[src/rtl/trig_sched_pkg.sv]
// Shared types and constants for the trigger-request scheduler.
package trig_sched_pkg;

    typedef enum logic [1:0] {
        IDLE     = 2'd0,
        INJ_WAIT = 2'd1,
        WINDOW   = 2'd2,
        DEAD     = 2'd3
    } state_t;

    localparam logic SRC_EXT = 1'b0;
    localparam logic SRC_INJ = 1'b1;

    localparam int PH_W   = 6;
    localparam int LOST_W = 8;

endpackage

[src/rtl/sat_cnt8.sv]
// Saturating drop counter: adds 0/1/2 per cycle, synchronous clear wins over increment.
module sat_cnt8
    import trig_sched_pkg::*;
(
    input  logic              clk,
    input  logic              rst_n,
    input  logic              clr,
    input  logic [1:0]        inc,
    output logic [LOST_W-1:0] cnt
);

    logic [LOST_W:0] sum;

    always_comb begin
        sum = {1'b0, cnt} + {{(LOST_W-1){1'b0}}, inc};
    end

    always_ff @(posedge clk or negedge rst_n) begin
        if (!rst_n) begin
            cnt <= '0;
        end else if (clr) begin
            cnt <= '0;
        end else if (sum[LOST_W]) begin
            cnt <= '1;
        end else begin
            cnt <= sum[LOST_W-1:0];
        end
    end

endmodule

[src/rtl/trig_sched.sv]
// Arbitrates external-trigger and test-pulse requests, runs the observation
// window on the best-track outputs and holds the pipeline in dead time.
module trig_sched
    import trig_sched_pkg::*;
#(
    parameter int INJ_DLY = 4,
    parameter int WIN_LEN = 8,
    parameter int DEAD_T  = 16
) (
    input  logic              clk,
    input  logic              rst_n,
    input  logic              ext_trig_en,
    input  logic              ext_trig_req,
    input  logic              inject_en,
    input  logic              inj_req,
    input  logic              hv,
    input  logic [6:0]        hnp,
    input  logic [1:0]        hp,
    input  logic              cnt_clr,
    output logic              inject,
    output logic              win_open,
    output logic              trig_stop,
    output logic              res_valid,
    output logic              res_hit,
    output logic [6:0]        res_key,
    output logic [1:0]        res_q,
    output logic              res_src,
    output logic              inj_pend,
    output logic [LOST_W-1:0] lost_cnt
);

    state_t          state, state_nxt;
    logic [PH_W-1:0] ph, ph_nxt;
    logic            ph_done;
    logic            ext_v, inj_v;
    logic            pend_nxt, src, src_nxt, go_inj;
    logic            ext_drop, inj_drop, res_done;
    logic [1:0]      drop_inc;
    logic            cap_hit;
    logic [6:0]      cap_key;
    logic [1:0]      cap_q;

    always_comb begin
        ext_v     = ext_trig_en & ext_trig_req;
        inj_v     = inject_en & inj_req;
        ph_done   = (ph == '0);
        state_nxt = state;
        ph_nxt    = ph_done ? ph : ph - PH_W'(1);
        pend_nxt  = inj_pend;
        src_nxt   = src;
        go_inj    = 1'b0;
        ext_drop  = 1'b0;
        inj_drop  = 1'b0;

        case (state)
            IDLE: begin
                if (ext_v) begin
                    state_nxt = WINDOW;
                    ph_nxt    = PH_W'(WIN_LEN - 1);
                    src_nxt   = SRC_EXT;
                    if (inj_v) begin
                        if (inj_pend) inj_drop = 1'b1;
                        else          pend_nxt = 1'b1;
                    end
                end else if (inj_v || inj_pend) begin
                    // A fresh request coinciding with a queued one is served as one pulse.
                    state_nxt = INJ_WAIT;
                    ph_nxt    = PH_W'(INJ_DLY - 1);
                    src_nxt   = SRC_INJ;
                    pend_nxt  = 1'b0;
                    go_inj    = 1'b1;
                end
            end
            INJ_WAIT: if (ph_done) begin
                state_nxt = WINDOW;
                ph_nxt    = PH_W'(WIN_LEN - 1);
            end
            WINDOW: if (ph_done) begin
                state_nxt = DEAD;
                ph_nxt    = PH_W'(DEAD_T - 1);
            end
            DEAD: if (ph_done) begin
                state_nxt = IDLE;
            end
            default: state_nxt = IDLE;
        endcase

        if (state != IDLE) begin
            ext_drop = ext_v;
            if (inj_v) begin
                if (inj_pend) inj_drop = 1'b1;
                else          pend_nxt = 1'b1;
            end
        end

        res_done = (state == WINDOW) && ph_done;
        drop_inc = {1'b0, ext_drop} + {1'b0, inj_drop};
    end

    always_ff @(posedge clk or negedge rst_n) begin
        if (!rst_n) begin
            state     <= IDLE;
            ph        <= '0;
            inj_pend  <= 1'b0;
            src       <= SRC_EXT;
            inject    <= 1'b0;
            win_open  <= 1'b0;
            trig_stop <= 1'b0;
            res_valid <= 1'b0;
            res_hit   <= 1'b0;
            res_key   <= '0;
            res_q     <= '0;
            res_src   <= 1'b0;
            cap_hit   <= 1'b0;
            cap_key   <= '0;
            cap_q     <= '0;
        end else begin
            state     <= state_nxt;
            ph        <= ph_nxt;
            inj_pend  <= pend_nxt;
            src       <= src_nxt;
            inject    <= go_inj;
            win_open  <= (state_nxt == WINDOW);
            trig_stop <= (state_nxt == DEAD);
            res_valid <= res_done;

            if (state != WINDOW && state_nxt == WINDOW) begin
                cap_hit <= 1'b0;
            end else if (state == WINDOW && hv && !cap_hit) begin
                cap_hit <= 1'b1;
                cap_key <= hnp;
                cap_q   <= hp;
            end

            // Result folds in a hit arriving on the window's last cycle.
            if (res_done) begin
                res_hit <= cap_hit | hv;
                res_key <= cap_hit ? cap_key : (hv ? hnp : 7'd0);
                res_q   <= cap_hit ? cap_q : (hv ? hp : 2'd0);
                res_src <= src;
            end
        end
    end

    sat_cnt8 u_lost (
        .clk   (clk),
        .rst_n (rst_n),
        .clr   (cnt_clr),
        .inc   (drop_inc),
        .cnt   (lost_cnt)
    );

endmodule

[config.mk]
export PLATFORM = ihp-sg13g2
export DESIGN_NAME = trig_sched
export DESIGN_NICKNAME = d
export VERILOG_FILES = /design/src/rtl/trig_sched_pkg.sv /design/src/rtl/sat_cnt8.sv /design/src/rtl/trig_sched.sv
export SDC_FILE = /design/constraint.sdc
export NUM_CORES = 1
export LEC_CHECK = 0
export ABC_AREA = 1
export BUFFER_PORTS_ARGS = -buffer_cell sg13g2_buf_2
export CAP_MARGIN = 25
export CORE_UTILIZATION = 56
export DETAILED_ROUTE_END_ITERATION = 16
export PLACE_DENSITY_LB_ADDON = 0.25
export SYNTH_ARGS = -nofsm -noshare
export SYNTH_HDL_FRONTEND = slang
export SYNTH_HIERARCHICAL = 1
export SYNTH_SLANG_ARGS = --single-unit
[constraint.sdc]
create_clock -name clk -period 4.3 [get_ports clk]
set_input_delay 0.645 -clock clk [delete_from_list [all_inputs] [get_ports clk]]
set_output_delay 0.645 -clock clk [all_outputs]
set_load 0.03 [all_outputs]
==> results of run 1 <==
[stage by stage]
stage / cells / util / setup WS, ns
after floorplan: 188 / - / 2.26
after global placement: 234 / 0.650 / 2.08
after detailed placement: 234 / 0.650 / 1.89
after CTS: 248 / 0.676 / 2.12
after global routing: 248 / 0.676 / 1.94
final: 248 / 0.676 / 2.10
[cells in the mapped netlist, types with 2 or more instances]
cell type | instances | area [um^2]
a22oi_1 | 9 | 97.6
nor2b_1 | 2 | 18.1
nand2b_1 | 5 | 45.4
nor3_2 | 2 | 32.7
nor2_1 | 7 | 50.8
buf_8 | 3 | 70.8
dfrbpq_1 | 43 | 2110
nor2b_2 | 2 | 25.4
nand2_1 | 27 | 196
o21ai_1 | 20 | 181
nand2_2 | 3 | 32.7
xnor2_1 | 6 | 87.1
inv_1 | 22 | 120
buf_1 | 2 | 14.5
nand3_1 | 6 | 54.4
mux2_1 | 9 | 163
a21oi_1 | 14 | 127
[placed cells by master (no fill, tap or decap)]
master    instances
nand2_1          27
inv_1            27
nor3_1            1
buf_1            12
buf_2            40
dfrbpq_1         43
xnor2_1           6
and2_1            1
mux2_1            9
nor2b_2           2
o21ai_1          20
nand3_1           6
buf_4             9
nor2_1            7
nand2_2           3
xor2_1            1
a22oi_1           9
nand2b_1          5
a21oi_1          14
nor2_2            1
nor2b_1           2
nand4_1           1
nor3_2            2
[logic make-up (layout without fill, tap and decap cells)]
logic type | count (synthesis) | in the layout | share of synthesized area
and+or+nand+nor | 58 | 58 | 0.142
DFF | 43 | 43 | 0.603
muxes | 9 | 9 | 0.0468
buffers and inverters | 28 | 88 | 0.0629
AOI/OAI and AO/OA | 43 | 43 | 0.116
xor gates and xnor gates | 7 | 7 | 0.0291
[sequential cells by signal, summed over array words and instances (netlist names), 2 cells and up]
register and flops:
state 2, cap_key 7, res_q 2, ph 6, res_key 7, cap_q 2
u_lost/cnt 8
[worst paths after layout]
| kind | from | to | slack [ns] | cells past startpoint |
|---|---|---|---|---|
| worst max-delay path | ext_trig_req | u_lost/cnt[2] | 2.10 | 11 |
| worst max register to register | state[0] | u_lost/cnt[2] | 2.37 | 10 |
| min in group asynchronous | rst_n | cap_key[5] | 0.59 | 1 |
| worst min register to register | res_key[6] | res_key[6] | 0.30 | 2 |
| max in group asynchronous | rst_n | ph[2] | 2.94 | 4 |
| worst min-delay path | res_key[6] | res_key[6] | 0.30 | 2 |
[area by class of cell]
cell class / instances / area (um^2)
Inverter: 22 / 120
Fill cell: 291 / 1910
Clock inverter: 5 / 27.2
Timing Repair Buffer: 52 / 450
Sequential cell: 43 / 2110
Multi-Input combinational cell: 117 / 1170
Clock buffer: 9 / 131
[per-layer routing]
| metal | global-route usage | vias up | share of wire | wire [um] |
|---|---|---|---|---|
| Metal2 | 0.176 | 643 | 0.58 | 3350 |
| Metal3 | 0.0947 | 23 | 0.40 | 2340 |
| Metal1 | - | 773 | - | - |
| Metal4 | 0 | 0 | 0.016 | 94 |
| Metal5 | 0 | - | 0 | 0 |
[where the power goes]
part	internal (mW)	switching (mW)	total, mW
logic	0.136	0.205	0.341
clock network	0.0803	0.0857	0.166
registers	0.738	0.0526	0.790
total	0.954	0.344	1.30
[worst register-to-register path, stage by stage, from the launching register on]
cell	delay [ns]
dfrbpq_1	0.23
nor2_1	0.09
nand2_1	0.08
nand4_1	0.16
xnor2_1	0.18
nand2_2	0.09
o21ai_1	0.19
nand3_1	0.24
nor3_2	0.17
nand3_1	0.25
a21oi_1	0.13
==> flow_summary.json, run 1 <==
{
  "setup_viol": 0,
  "grt_max_degree": 9,
  "synth.yosys.seq_area_share": 0.603,
  "syn_area_um2": 3490,
  "nWellTaps": 0,
  "final_nets": 262,
  "finalPower_mw": 1.30,
  "wire_per_inst_um": 23.3,
  "grt_setup_unrepaired": "false",
  "crit_arrival_ns": 2.29,
  "drt-total-wl_um": 5790,
  "critical_path_required_ns": 4.39,
  "tns_ns": 0,
  "ys.flop_type": "dfrbpq_1",
  "slew_headroom": 0.910,
  "hold_violations": 0,
  "status": "completed",
  "peakVddDrop_mv": 2.19,
  "syn_to_final_growth_pct": 14.5,
  "powerDensity_nw_per_um2": 324,
  "critPathBufInv": 1,
  "dpl.hpwl_um": 4630,
  "worstSetupPathType": "input pin to flip-flop",
  "n_antenna_cell": 0,
  "whs_ns": 0.298,
  "clock-skew-final_ns": 0.00606,
  "core_area_um2": 5910,
  "vias_per_cell": 5.80,
  "port_buffers": 40,
  "first_iter_violations": 60,
  "path_cells": "buf_2, nand2_1, nand2_1, nand4_1, xnor2_1, nand2_2, o21ai_1, nand3_1, nor3_2, nand3_1, a21oi_1",
  "grt_pass1_vias": 1529,
  "path_clk_slew_ns": 0.04,
  "place_congestion": 0.493,
  "cts_tree": "built",
  "synth_cell_types": 23,
  "crit_fanout": 6,
  "critPathSlowestCell": "nand3_1",
  "die_h_um": 114,
  "cts_hold_buffers": 0,
  "grt_overflow": 0,
  "cts.sinks": 43,
  "fin_crit_ns": 2.20,
  "syn_nets": 205,
  "drc": 0,
  "critPathTopFamily": "simple AND/OR/NAND/NOR gates",
  "leakagePower_nw": 142,
  "drive_gt1_frac": 0.230,
  "syn_inst": 188,
  "die_x_um": 114,
  "period_share": 0.512,
  "cts_buffer_depth": 2,
  "placementRows": 20,
  "firstDrtPassIters": 4,
  "final_cell_area_um2": 4000,
  "cts_root_buf": "buf_4",
  "yosys_register_bits": 43,
  "cts.repair_timing.setup_buffer_count": 0,
  "start_kind": "input pin",
  "io_pins": 41,
  "endpoint_kind": "flip-flop",
  "clock_latency_ns": 0.22,
  "die_area_um2": 13000,
  "clock.fmax_mhz": 454,
  "placed_cell_area_um2": 3840,
  "cts_max_level": 3,
  "vias": 1439,
  "antenna_found_initial": 0,
  "slew_viol_final": 0,
  "syn_avg_cell_area_um2": 18.6,
  "drv_fanout": 0,
  "cts_inserted_buffers": 9,
  "ys_warn_count": 4,
  "tightest_slew_ns": 0.227,
  "start_util": 0.590,
  "hp-class": "flip-flop to flip-flop",
  "grtUsageTotal": 0.0652,
  "antenna_left": 0,
  "grt_first_pass_wirelength_um": 9350,
  "postCtsResizedCells": 0,
  "cap_violations": 0,
  "slowest_delay_ns": 0.25
}
No activity file was read; power rests on OpenSTA's default activity.
==> run 2: changes to the inputs <==
--- a/config.mk
+++ b/config.mk
@@ -5,10 +5,10 @@
 export SDC_FILE = /design/constraint.sdc
 export NUM_CORES = 1
 export LEC_CHECK = 0
-export ABC_AREA = 1
+export ABC_AREA = 0
 export BUFFER_PORTS_ARGS = -buffer_cell sg13g2_buf_2
 export CAP_MARGIN = 25
-export CORE_UTILIZATION = 56
+export CORE_UTILIZATION = 50
 export DETAILED_ROUTE_END_ITERATION = 16
 export PLACE_DENSITY_LB_ADDON = 0.25
 export SYNTH_ARGS = -nofsm -noshare
==> constraint.sdc (replaced) <==
create_clock -name clk -period 2 [get_ports clk]
set_input_delay 0.3 -clock clk [delete_from_list [all_inputs] [get_ports clk]]
set_output_delay 0.3 -clock clk [all_outputs]
set_load 0.03 [all_outputs]
==> run 2 against run 1 <==
  * Clock power increased by 120%
  * Worst hold slack got worse by 0.050 ns
  * Highest routed layer unchanged
  * Synthesized cell count increased by 5.3%
  * Critical path type is now flip-flop to flip-flop
  * First-iteration DRC count increased by 47%
  * Wire length increased by 1.4%
==> flow_summary.json, run 2 <==
{
  "syn_avg_cell_area_um2": 18.5,
  "crit_fanout": 6,
  "drt-total-wl_um": 5870,
  "placementRows": 22,
  "firstDrtPassIters": 4,
  "clock_latency_ns": 0.23,
  "largest_reg_flops": 8,
  "cts_tree": "built",
  "regMostFlops": "u_lost/cnt",
  "critPathSlowestCell": "o21ai_1",
  "wire_per_inst_um": 22.8,
  "wl_metal3_um": 2650,
  "fin_crit_ns": 1.53,
  "drive_gt1_frac": 0.202,
  "syn_area_um2": 3670,
  "status": "completed",
  "ys_warn_count": 4,
  "dr_wl_metal4_um": 149,
  "endpoint_kind": "flip-flop",
  "final_common_cell": "dfrbpq_1",
  "start_util": 0.517,
  "path_clk_slew_ns": 0.05,
  "syn_nets": 215,
  "nWellTaps": 0,
  "hp-class": "input pin to flip-flop",
  "fin_util": 0.586,
  "clock.fmax_mhz": 654,
  "synth_top_area_share": 0.574,
  "postCtsResizedCells": 0,
  "dpl.hpwl_um": 4540,
  "cts_max_level": 3,
  "reg_top3": "u_lost/cnt (8), cap_key (7), res_key (7)",
  "yosys_register_bits": 43,
  "tns_ns": 0,
  "grt_first_pass_wirelength_um": 9310,
  "place_congestion": 0.476,
  "cts.sinks": 43,
  "critPathBufInv": 1,
  "die_area_um2": 14600,
  "finalPower_mw": 2.82,
  "grtUsageTotal": 0.0584,
  "grt_setup_unrepaired": "false",
  "slowest_delay_ns": 0.25,
  "peakVddDrop_mv": 5.18,
  "port_buffers": 40,
  "cap_violations": 0,
  "final_nets": 271,
  "cts_inserted_buffers": 9,
  "grt_pass1_vias": 1587,
  "synth_most_common_cell": "dfrbpq_1",
  "syn_to_final_growth_pct": 13.3,
  "leakagePower_nw": 207,
  "core_area_um2": 7110,
  "syn_inst": 198,
  "synth_cell_types": 27,
  "drc": 0,
  "slew_viol_final": 0,
  "io_pins": 41,
  "n_antenna_cell": 0,
  "whs_ns": 0.248,
  "synth.yosys.seq_area_share": 0.574,
  "wl_metal2_um": 3060,
  "worstSetupPathType": "flip-flop to flip-flop",
  "cts_root_buf": "buf_4",
  "nFillCells": 369,
  "ys.flop_type": "dfrbpq_1",
  "layout_common_cells": "43 x dfrbpq_1, 40 x buf_2, 26 x nand2_1",
  "dp.cells": 243,
  "first_iter_violations": 88,
  "grt_overflow": 0,
  "path_cells": "or2_1, nand2_1, o21ai_1, a21oi_2, o21ai_1, buf_1, and2_1, a221oi_1",
  "slew_headroom": 0.877,
  "fin_cells": 257,
  "synth_top_area_cell": "dfrbpq_1",
  "grt_max_degree": 9,
  "clock-skew-final_ns": 0.00652,
  "tightest_slew_ns": 0.309,
  "synth.area.top_cells": "dfrbpq_1 57%, o21ai_1 5.7%, nand2_1 5.1%",
  "setup_viol": 0,
  "cts_hold_buffers": 0,
  "vias_per_cell": 6.03,
  "start_kind": "flip-flop",
  "synth_common_cells": "43 x dfrbpq_1, 26 x nand2_1, 23 x o21ai_1",
  "crit_arrival_ns": 1.63,
  "path_common_cell": "o21ai_1",
  "critPathTopFamily": "compound AO/OA/AOI/OAI gates",
  "vias": 1550,
  "hold_violations": 0,
  "period_share": 0.765,
  "antenna_left": 0,
  "die_h_um": 121,
  "drv_fanout": 0,
  "cts_buffer_depth": 2,
  "critical_path_required_ns": 2.10,
  "top_layer": "Metal4",
  "cts.repair_timing.setup_buffer_count": 0,
  "antenna_found_initial": 0,
  "powerDensity_nw_per_um2": 678,
  "die_x_um": 121
}
==> run 2: changes by cell type after synthesis, moves of 3 or more <==
cell | previous run | this run
nor2_1 | 7 | 10
a21o_1 | 0 | 3
o21ai_1 | 20 | 23
and3_1 | 0 | 5
nand2b_1 | 5 | 2
nand2_2 | 3 | 0
nor3_1 | 1 | 8
inv_1 | 22 | 8
==> run 2: layer usage <==
metal,track usage,vias to the layer above
Metal4,0,0
Metal2,0.141,672
Metal3,0.0974,33
Metal5,0,-
Metal1,-,845
==> run 2: cell families (layout without fill, tap and decap cells) <==
kind of cell    after synthesis  count (layout)  synth area share
buf+inv                      17              76            0.0479
xor+xnor                      5               5            0.0198
compound gates               52              52             0.139
simple gates                 71              71             0.169
flops                        43              43             0.574
mux                          10              10            0.0499
==> run 2: path summary, 6_finish.rpt <==
| kind | start | to | slack [ns] | cells after the start |
|---|---|---|---|---|
| setup / recovery | state[0] | u_lost/cnt[6] | 0.47 | 8 |
| hold / removal | cnt_clr | u_lost/cnt[6] | 0.25 | 2 |
| setup reg to reg | state[0] | u_lost/cnt[6] | 0.47 | 8 |
| hold reg to reg | res_key[5] | res_key[5] | 0.28 | 2 |
| max in group asynchronous | rst_n | u_lost/cnt[2] | 1.19 | 3 |
| min in group asynchronous | rst_n | u_lost/cnt[7] | 0.28 | 1 |
==> run 2: per-stage QoR <==
step | cell area [um^2] | setup slack [ns]
2_1_floorplan | 3670 | 0.501
3_3_place_gp | 4000 | 0.377
3_5_place_dp | 4000 | 0.326
4_1_cts | 4160 | 0.492
5_1_grt | 4160 | 0.314
6_report | 4160 | 0.471
==> run 2: area by class of cell <==
cell class | count | area (um^2) | area share
Sequential cell | 43 | 2110 | 0.506
Multi-Input combinational cell | 138 | 1390 | 0.334
Timing Repair Buffer | 54 | 464 | 0.112
Clock buffer | 9 | 131 | 0.0314
Inverter | 8 | 43.5 | 0.0105
Clock inverter | 5 | 27.2 | 0.00654
==> run 2: report_power, final <==
part           total, mW  switching (mW)  internal, mW
combinational      0.743           0.433         0.309
clock              0.362           0.189         0.173
sequential          1.72           0.127          1.59
